`src/rtl/uart_tx_arbiter_pkg.sv`:
```
// uart_tx_arbiter_pkg: shared types and constants for the UART TX arbiter.
package uart_tx_arbiter_pkg;
    typedef enum logic {IDLE, LOCKED} state_e;
    localparam int GRANT_ID_WIDTH = 3;
    localparam int DEFAULT_TIMEOUT_CYCLES = 65535;
endpackage

```
`src/rtl/uart_tx_arbiter_rr_priority_picker.sv`:
```
// rr_priority_picker: picks the first set request scanning upward from ptr_i+1, with wrap-around.
module rr_priority_picker #(
    parameter int N = 4
) (
    input  logic [N-1:0]         req_i,
    input  logic [$clog2(N)-1:0] ptr_i,
    output logic [N-1:0]         grant_o,
    output logic [$clog2(N)-1:0] idx_o
);
    localparam int IW = $clog2(N);
    logic [IW-1:0] c;
    // Scan lowest priority first so the highest-priority hit overwrites earlier ones.
    always_comb begin
        grant_o = '0;
        idx_o = '0;
        c = '0;
        for (int i = N; i >= 1; i--) begin
            c = IW'((int'(ptr_i) + i) % N);
            if (req_i[c]) begin
                grant_o = '0;
                grant_o[c] = 1'b1;
                idx_o = c;
            end
        end
    end
endmodule

```
`src/rtl/uart_tx_arbiter.sv`:
```
// uart_tx_arbiter: round-robin, message-locked sharing of one UART TX byte port.
// Define UART_TX_ARBITER_TIMEOUT_EN to force-release a lock after TIMEOUT_CYCLES idle cycles.
module uart_tx_arbiter
    import uart_tx_arbiter_pkg::*;
#(
    parameter int NUM_REQUESTERS = 4,
    parameter int DATA_WIDTH = 8,
    parameter int TIMEOUT_CYCLES = DEFAULT_TIMEOUT_CYCLES
) (
    input  logic                                 clock,
    input  logic                                 reset_n,
    input  logic [NUM_REQUESTERS-1:0]            req_valid,
    input  logic [NUM_REQUESTERS*DATA_WIDTH-1:0] req_data,
    input  logic [NUM_REQUESTERS-1:0]            req_last,
    output logic [NUM_REQUESTERS-1:0]            req_ready,
    output logic [DATA_WIDTH-1:0]                uart_tx_data,
    output logic                                 uart_tx_valid,
    input  logic                                 uart_tx_ready,
    output logic                                 grant_active,
    output logic [GRANT_ID_WIDTH-1:0]            grant_id
);
    localparam int IW = $clog2(NUM_REQUESTERS);
    state_e state_q, state_d;
    logic [IW-1:0] rr_ptr_q, rr_ptr_d, gid_q, gid_d, win_idx;
    logic [NUM_REQUESTERS-1:0] win_onehot;
    logic locked, xfer, release_lock, expire;

    rr_priority_picker #(.N(NUM_REQUESTERS)) u_pick (
        .req_i  (req_valid),
        .ptr_i  (rr_ptr_q),
        .grant_o(win_onehot),
        .idx_o  (win_idx)
    );

    assign locked = state_q == LOCKED;
    assign grant_active = locked;
    assign grant_id = locked ? GRANT_ID_WIDTH'(gid_q) : '0;
    assign uart_tx_valid = locked & req_valid[gid_q];
    assign uart_tx_data = locked ? req_data[gid_q*DATA_WIDTH +: DATA_WIDTH] : '0;
    assign req_ready = locked ? NUM_REQUESTERS'(uart_tx_ready) << gid_q : '0;
    assign xfer = uart_tx_valid & uart_tx_ready;
    assign release_lock = (xfer & req_last[gid_q]) | expire;

    always_comb begin
        state_d = state_q;
        rr_ptr_d = rr_ptr_q;
        gid_d = gid_q;
        if (!locked && |win_onehot) begin
            state_d = LOCKED;
            gid_d = win_idx;
        end else if (locked && release_lock) begin
            state_d = IDLE;
            rr_ptr_d = gid_q;
        end
    end

    always_ff @(posedge clock or negedge reset_n) begin
        if (!reset_n) begin
            state_q <= IDLE;
            rr_ptr_q <= IW'(NUM_REQUESTERS - 1);
            gid_q <= '0;
        end else begin
            state_q <= state_d;
            rr_ptr_q <= rr_ptr_d;
            gid_q <= gid_d;
        end
    end

`ifdef UART_TX_ARBITER_TIMEOUT_EN
    logic [15:0] idle_cnt_q, idle_cnt_d;
    // Expire on the idle cycle that brings the count to TIMEOUT_CYCLES.
    assign expire = locked & ~req_valid[gid_q] & (idle_cnt_q >= 16'(TIMEOUT_CYCLES - 1));
    assign idle_cnt_d = (!locked || xfer) ? '0
                      : (!req_valid[gid_q] && idle_cnt_q != '1) ? idle_cnt_q + 16'd1
                      : idle_cnt_q;
    always_ff @(posedge clock or negedge reset_n) begin
        if (!reset_n) idle_cnt_q <= '0;
        else idle_cnt_q <= idle_cnt_d;
    end
`else
    logic unused_timeout;
    assign unused_timeout = ^32'(TIMEOUT_CYCLES);
    assign expire = 1'b0;
`endif
endmodule
```
`config.mk`:
```
export PLATFORM = ihp-sg13g2
export DESIGN_NAME = uart_tx_arbiter
export DESIGN_NICKNAME = d
export VERILOG_FILES = /design/src/rtl/uart_tx_arbiter_pkg.sv /design/src/rtl/uart_tx_arbiter_rr_priority_picker.sv /design/src/rtl/uart_tx_arbiter.sv
export SDC_FILE = /design/constraint.sdc
export NUM_CORES = 1
export LEC_CHECK = 0
export BUFFER_PORTS_ARGS = -buffer_cell sg13g2_buf_2
export CAP_MARGIN = 20
export CORE_AREA = 20 20 83 86
export DETAILED_ROUTE_END_ITERATION = 10
export DIE_AREA = 0 0 103 106
export HOLD_SLACK_MARGIN = 0.06
export SETUP_SLACK_MARGIN = 0.1
export SYNTH_ARGS = -nofsm -noshare
export SYNTH_HDL_FRONTEND = slang
export SYNTH_SLANG_ARGS = --single-unit
```
`constraint.sdc`:
```
create_clock -name clock -period 1.1 [get_ports clock]
set_input_delay 0.165 -clock clock [delete_from_list [all_inputs] [get_ports clock]]
set_output_delay 0.165 -clock clock [all_outputs]
set_load 0.05 [all_outputs]
```
# Word level (Yosys, flattened, before mapping)
# Cells that the tools add are included.
# totals
word_cells	65
output_inout_bits	17
inputBits	43
ff_bits	5
# classes
n_reduce_logical	10
order_cmp	9
shifts	2
n_addsub	4
n_mux	33
bitwise_logic	4
# op_table
cell	count
$shiftx A32 B6 Y8	1
$mux W4	5
$lt A2 B3 Y1 const B	5
$bmux W1 S2	6
$mux W1	12
$mux W2	5
$demux W1 S2	4
$ge A2 B1 Y1 const B	4
$mux W8	1
$logic_and A1 B1 Y1	6
$add A2 B1 Y2 const B	2
$add A2 B2 Y2 const B	2
$reduce_or A4 Y1	1
$shl A1 B2 Y4	1
$and A1 B1 Y1	3
$reduce_and A2 Y1	1
$reduce_bool A2 Y1	1
$logic_not A1 Y1	1
$not A1 Y1	1

# Logic depth before layout (Yosys ltp)
# Gate-level depths: netlist of the first run.
# depth
depth_word	13
mapped_depth	5
mapped_depth_nobuf	5

# Modules after synthesis
# From an unflattened synthesis of the first run, not the netlist that was laid out.
# unflattened
hier_cells	98
hier_area_um2	1391.5
# by_module_without_submodules
mod	cells_each	seq_area_each_um2	area_per_inst_um2	n_inst
uart_tx_arbiter	62	244.9	1052.3	1
rr_priority_picker	36	0.0	339.2	1

# Least setup slack after synthesis of the first run
# OpenSTA, ideal clock, no wires.
# synth_timing
kind	register to register
startpoint	register state_q (netlist: grant_active)
endpoint	register rr_ptr_q[0]
path_slack_ns	-0.163
path_stages_with_launch	6
period_less_slack_ns	1.263
path_buffers	0
arrival_ns	1.141
setup_ns	0.122
cell_sequence	dfrbpq_1 > nand2_1 > inv_1 > a22oi_1 > nor3_2 > mux2_1
# synth_between
elab_chain_len	5
word_cells_on_any_way	8
cone_classes	bitwise: 4; reduce/logical: 4
# synth_rtl
item	line	rtl
start: declaration	uart_tx_arbiter.sv:23	state_e state_q, state_d;
start signal: assignment	uart_tx_arbiter.sv:63	state_q <= state_d;
$and A1 B1 Y1	uart_tx_arbiter.sv:38	assign uart_tx_valid = locked & req_valid[gid_q];
$and A1 B1 Y1	uart_tx_arbiter.sv:41	assign xfer = uart_tx_valid & uart_tx_ready;
$and A1 B1 Y1	uart_tx_arbiter.sv:42	assign release_lock = (xfer & req_last[gid_q]) | expire;
$logic_and A1 B1 Y1	uart_tx_arbiter.sv:51	end else if (locked && release_lock) begin
$reduce_and A2 Y1 (no line) (*)	--	
end signal: assignment	uart_tx_arbiter.sv:60	rr_ptr_q <= IW'(NUM_REQUESTERS - 1);
end signal: assignment	uart_tx_arbiter.sv:64	rr_ptr_q <= rr_ptr_d;
end: declaration	uart_tx_arbiter.sv:24	logic [IW-1:0] rr_ptr_q, rr_ptr_d, gid_q, gid_d, win_idx;
# Every way passes the cells marked *; elsewhere a longest branch is shown, timed or not.
# A chain may end at the register's enable or synchronous reset.

# Worst setup path after layout of the first run
# layout_timing
startpoint	register gid_q[0]
endpoint	output port uart_tx_data[6]
# layout_between
elab_chain_len	2
# layout_rtl
item	line	rtl
start: declaration	uart_tx_arbiter.sv:24	
start signal: assignment	uart_tx_arbiter.sv:65	gid_q <= gid_d;
$shiftx A32 B6 Y8	uart_tx_arbiter.sv:39	assign uart_tx_data = locked ? req_data[gid_q*DATA_WIDTH +: DATA_WIDTH] : '0;
$mux W8	uart_tx_arbiter.sv:39	
end: declaration	uart_tx_arbiter.sv:16	output logic [DATA_WIDTH-1:0] uart_tx_data,
# Every way passes these cells.

==> reports/results.tsv, run 1 <==
stage	metric	value	unit
status	outcome	completed	
logic_synthesis	YS warnings	1	
logic_synthesis	main flop type after synthesis	dfrbpq_1	
logic_synthesis	largest family of logic cells by synthesized area	multiplexers	
placed_design	post-DP HPWL	3.25	mm
sta	Final Hold Vio Count	0	
floorplan	TAP cells	0	
floorplan	width of the die	103	um
layout	FF+latch area	250	um^2
floorplan	Die ar.	0.0109	mm^2
global_routing	Total GRT Usage	0.0507	
sta	max_slew headroom	0.907	
power_and_ir_drop	VDD IR-drop max	0.00671	V
logic_synthesis	biggest area consumer among synthesized cells	mux4_1	
routing	drt wl/cell	30.3	um
global_routing	first-pass GRT wire length	5.75	mm
logic_synthesis	Synth Register Bits	5	
routing	DRC Markers	0	
layout	Multi-input gate area	780	um^2
routing	first-pass iteration count of the detailed router	4	
sta	Fin Hold WS	0.232	ns
global_routing	vias in the first global route	786	
logic_synthesis	mux cell area share after synthesis	0.368	
floorplan	IO Pins	60	
placed_design	Port Buffers	58	
critical_path	crit path buf inv count	2	
logic_synthesis	post-synth top area share	0.271	
cts	CTS max path bufs	2	
sta	f_max	0.927	GHz
floorplan	Core Rows	16	
critical_path	Reg2Reg Launch Point	gid_q[0]	
critical_path	Req. time, crit path	0.94	ns
routing	Final ANT Viol Nets	0	
logic_synthesis	Synth Cell Area	0.00112	mm^2
critical_path	critical path endpoint category	output pin	
cts	Worst-Skew Late Latency	0.15	ns
cts	Worst-path clk slew	0.04	ns
routing	via count	707	
placed_design	Placed Instances	128	
sta	min Tclk post-route	1.08	ns
floorplan	Initial Util	0.298	
sta	RSZ-0062 raised after global routing	true	
layout	Layout area overhead	68.4	%
critical_path	critical-path maximum fanout	8	
logic_synthesis	Net Count, Synth	115	
critical_path	delay-heaviest family, CP	flip-flops	
logic_synthesis	Simple-Gate Fraction of Synth Area	0.200	
global_routing	antenna violations before repair	0	
power_and_ir_drop	total power	2.58	mW
layout	Nets	178	
logic_synthesis	Synth Instances	72	
power_and_ir_drop	Power Density	1360	mW/mm^2
sta	clk_skew	0.00380	ns
floorplan	Core Area	0.00377	mm^2
logic_synthesis	top cells by count, synth	9 x inv_1, 9 x nor2_1, 8 x and2_1, 8 x mux4_1, 6 x mux2_1	
sta	max-fanout violation count	0	
cts	clk root buf	buf_2	
critical_path	Max stage delay on crit path	0.24	ns
cts	clk sinks	5	
layout	number of fill cells	232	
logic_synthesis	Seq/Total Area, Yosys	0.218	
sta	Slew @ Worst Pin	0.233	ns
critical_path	Critical-path top delay cell	dfrbpq_2	
power_and_ir_drop	Leakage	133	nW
critical_path	critical-path cell list	buf_16, mux4_1, and2_1, buf_4	
global_routing	global route overflow	0	
routing	Vias/cell	5.28	
layout	share of layout cells above drive strength 1	0.560	
routing	drt initial violations	36	
logic_synthesis	Cell variety after synth	21	
logic_synthesis	Compound-Gate Fraction of Synth Area	0.111	
critical_path	WS Path Type	flop to output pin	
global_routing	largest net degree at the start of global routing	9	
critical_path	launch point of the worst path	gid_q[0]	
routing	final WL	4.06	mm
sta	# setup viols final	0	
sta	Setup TNS	0	ns
sta	max-slew violation count	0	
logic_synthesis	Syn Area/Cell	15.6	um^2
logic_synthesis	XOR/XNOR Fraction of Synth Area	0	
layout	fin cells	134	
layout	Core Util, Final	0.502	
critical_path	CP Data Arrival Time	0.91	ns
cts	H-Tree Depth	1	
floorplan	Die H	106	um
hold_path	worst hold path class	primary input to asynchronous set/reset pin	
cts	Num CTS Buffers	3	
placed_design	GP Congestion	0.656	
logic_synthesis	Synth area leaders	mux4_1 27%, dfrbpq_1 22%, mux2_1 9.7%, and2_1 6.5%, nor2_1 5.8%	
cts	CTS tree	done	
critical_path	startpoint types	flop	
job	Max-cap violations	0	
layout	# diodes	0	
sta	fin crit share	0.981	
[metrics by stage]
step           setup slack, ns  instance area [um^2]
6_report                0.0208                  1890
3_5_place_dp            0.0296                  1640
5_1_grt                -0.0198                  1890
2_1_floorplan           0.0781                  1140
3_3_place_gp            0.0561                  1640
4_1_cts                 0.0313                  1800
[cell families (layout without fill, tap and decap cells)]
group	Yosys count	in the layout
AND/OR/NAND/NOR	26	26
multiplexers	14	14
buffers and inverters	14	76
AO/OA/AOI/OAI	12	12
flip-flops	5	5
other	1	1
[registers in the layout, indices dropped and copies added, names as in the netlist]
name	count
gid_q	2
grant_active	1
rr_ptr_q	2
[repair_timing]
action                     CTS  global route
setup endpoints to repair   13            17
gates resized for setup     20            13
hold buffers                 0             0
pin swaps                    1             1
setup buffers                2             0
[per-layer routing]
| metal | up-vias | GRT usage | wire, um |
|---|---|---|---|
| Metal1 | 390 | - | - |
| Metal2 | 292 | 0.113 | 1880 |
| Metal4 | 0 | 0 | 83 |
| Metal5 | - | 0 | 0 |
| Metal3 | 25 | 0.0922 | 2090 |
[layout make-up]
class / instances / share of cell area
timing repair buffer: 63 / 0.405
clock buffer: 3 / 0.0144
sequential: 5 / 0.132
multi-input combinational: 52 / 0.412
tie: 1 / 0.00383
inverter: 9 / 0.0297
clock inverter: 1 / 0.00287
[where the power goes]
group	switching, mW	internal (mW)
sequential	0.0912	0.365
combinational	0.999	1.02
clock	0.0493	0.0562
total	1.14	1.44
[worst paths after layout]
kind | to | slack [ns] | cells past startpoint
setup / recovery | uart_tx_data[6] | 0.02 | 4
max in group asynchronous | rr_ptr_q[1] | 0.84 | 1
hold / removal | grant_active | 0.23 | 1
setup reg to reg | rr_ptr_q[0] | 0.05 | 5
hold reg to reg | rr_ptr_q[1] | 0.37 | 2
min in group clock | grant_active | 0.28 | 3
[cell usage in the layout, fill, tap and decap left out]
cell,Yosys,final
buf_2,0,48
buf_8,1,9
inv_1,9,8
mux4_1,8,8
nor2_1,9,7
and2_1,8,7
mux2_1,6,6
buf_4,1,6
a22oi_1,4,4
a21oi_1,4,4
dfrbpq_2,0,3
nand2_2,0,2
nor2_2,0,2
nand2_1,4,2
o21ai_1,2,2
buf_1,3,2
dfrbpq_1,5,2
inv_4,0,1
inv_2,0,1
and2_2,0,1
nor2b_1,1,1
a221oi_1,1,1
a21o_1,1,1
nor4_1,1,1
nor3_2,1,1
or3_1,1,1
nand3_1,1,1
tielo,1,1
buf_16,0,1
(Power assumes the default switching activity.)
==> run 2, diff against run 1 <==
==> constraint.sdc (replaced) <==
create_clock -name clock -period 1 [get_ports clock]
set_input_delay 0.15 -clock clock [delete_from_list [all_inputs] [get_ports clock]]
set_output_delay 0.15 -clock clock [all_outputs]
set_load 0.05 [all_outputs]
==> reports/results.tsv, run 2 (synthesis gave the netlist of run 1 again) <==
stage	metric	value	unit
status	outcome	complete, but fails checks	
status	violated checks	setup timing	
power_and_ir_drop	total power	3.20	mW
placed_design	Port Buffers	58	
floorplan	Die ar.	0.0109	mm^2
sta	fin crit share	1.07	
layout	Core Util, Final	0.564	
cts	Worst-path clk slew	0.04	ns
job	Max-cap violations	0	
cts	clk root buf	buf_2	
cts	H-Tree Depth	1	
sta	clk_skew	0.00431	ns
cts	Worst-Skew Late Latency	0.14	ns
global_routing	Total GRT Usage	0.0525	
floorplan	Core Area	0.00377	mm^2
power_and_ir_drop	clock group share of total power	0.036	
power_and_ir_drop	Power Density	1500	mW/mm^2
routing	DR WL Metal3	1.65	mm
global_routing	largest net degree at the start of global routing	9	
cts	clk sinks	5	
critical_path	CP Data Arrival Time	0.92	ns
routing	wl on Metal2	2.48	mm
sta	# setup viols final	15	
floorplan	Die H	106	um
floorplan	Initial Util	0.298	
routing	first-pass iteration count of the detailed router	4	
power_and_ir_drop	sw frac	0.417	
sta	Slew @ Worst Pin	0.285	ns
routing	drt wl/cell	28.7	um
cts	CTS tree	done	
layout	Nets	191	
power_and_ir_drop	Sw Pwr	1.34	mW
routing	Vias/cell	5.25	
critical_path	startpoint types	flop	
routing	via count	772	
sta	Final Worst Setup Slack	-0.0668	ns
global_routing	vias in the first global route	834	
global_routing	global route overflow	0	
cts	CTS max path bufs	2	
routing	Metal4 WL	88	um
layout	Layout area overhead	89.4	%
critical_path	WS Path Type	flop to output pin	
sta	max-slew violation count	0	
critical_path	Register-to-Register Setup Slack	-0.06	ns
placed_design	GP Congestion	0.567	
power_and_ir_drop	Int Power	1.87	mW
sta	max-fanout violation count	0	
cts	cts hold-fix bufs	0	
sta	max_slew headroom	0.887	
critical_path	critical-path maximum fanout	3	
routing	Final ANT Viol Nets	0	
critical_path	Req. time, crit path	0.85	ns
power_and_ir_drop	Leakage	122	nW
power_and_ir_drop	Combinational Power Share	0.814	
routing	DRC Markers	0	
routing	drt initial violations	50	
sta	RSZ-0062 raised after global routing	true	
global_routing	first-pass GRT wire length	6.05	mm
layout	most common cell after layout, fill and taps aside	buf_2	
floorplan	width of the die	103	um
hold_path	worst hold path class	primary input to asynchronous set/reset pin	
power_and_ir_drop	Seq pwr share	0.150	
critical_path	critical path endpoint category	output pin	
global_routing	antenna violations before repair	0	
sta	Final Hold Vio Count	0	
floorplan	TAP cells	0	
floorplan	Core Rows	16	
layout	# diodes	0	
power_and_ir_drop	VDD IR-drop max	0.0110	V
placed_design	post-DP HPWL	3.32	mm
sta	min Tclk post-route	1.07	ns
cts	Num CTS Buffers	3	
sta	f_max	0.937	GHz
floorplan	IO Pins	60	
placed_design	DP Worst Slack	-0.0242	ns
routing	final WL	4.22	mm
layout	commonest non-fill, non-tap cells in the layout	50 x buf_2, 19 x buf_8, 8 x mux4_1, 8 x buf_1, 7 x and2_2	
layout	share of layout cells above drive strength 1	0.653	
==> run 2: routing by layer <==
layer   vias up  track usage  share of wire
Metal1      418            -              -
Metal2      336        0.154           0.59
Metal3       18       0.0691           0.39
Metal4        0            0          0.021
Metal5        -            0              0
==> run 2: repair_timing <==
item,in CTS,in global routing
endpoints found under the hold margin,0,0
gates resized for setup,45,6
cloned,0,0
setup endpoints to repair,17,17
setup buffers,6,3
pin swaps,9,3
==> run 2: layout make-up <==
type / count / area (um^2)
Inverter: 9 / 63.5
Clock inverter: 1 / 5.44
Sequential cell: 5 / 250
Timing Repair Buffer: 76 / 962
Clock buffer: 3 / 27.2
Multi-Input combinational cell: 52 / 815
Fill cell: 226 / 1640
Tie cell: 1 / 7.26
==> run 2: critical path, stage by stage, from the launching register on <==
cell,delay [ns]
dfrbpq_2,0.22
buf_2,0.09
buf_8,0.07
mux4_1,0.21
and2_2,0.10
buf_8,0.09
==> run 2: worst paths after layout <==
path / start / cells past startpoint / endpoint
max: gid_q[0] / 5 / uart_tx_data[2]
min: reset_n / 1 / rr_ptr_q[0]
max reg2reg: gid_q[0] / 7 / grant_active
min reg2reg: rr_ptr_q[0] / 1 / rr_ptr_q[0]
max in group asynchronous: reset_n / 1 / grant_active
min in group clock: req_valid[0] / 3 / grant_active
==> run 2: per-stage QoR <==
step | hold slack [ns] | TNS (ns) | std cells | cell area (um^2)
6_report | 0.226 | -0.456 | 147 | 2130
5_1_grt | 0.212 | -1.22 | 147 | 2130
4_1_cts | 0.220 | -0.387 | 144 | 2060
3_5_place_dp | 0.335 | -0.0278 | 134 | 1710
3_3_place_gp | 0.326 | 0 | 134 | 1710
2_1_floorplan | 0.247 | -0.0143 | 72 | 1170
==> run 2: power groups by stage <==
stage	combinational (mW)	clock, mW	sequential, mW
after floorplan	1.45	0	0.463
after global placement	1.89	0	0.463
after detailed placement	1.90	0	0.469
after CTS	2.50	0.120	0.485
after global routing	2.73	0.131	0.494
final	2.61	0.114	0.481
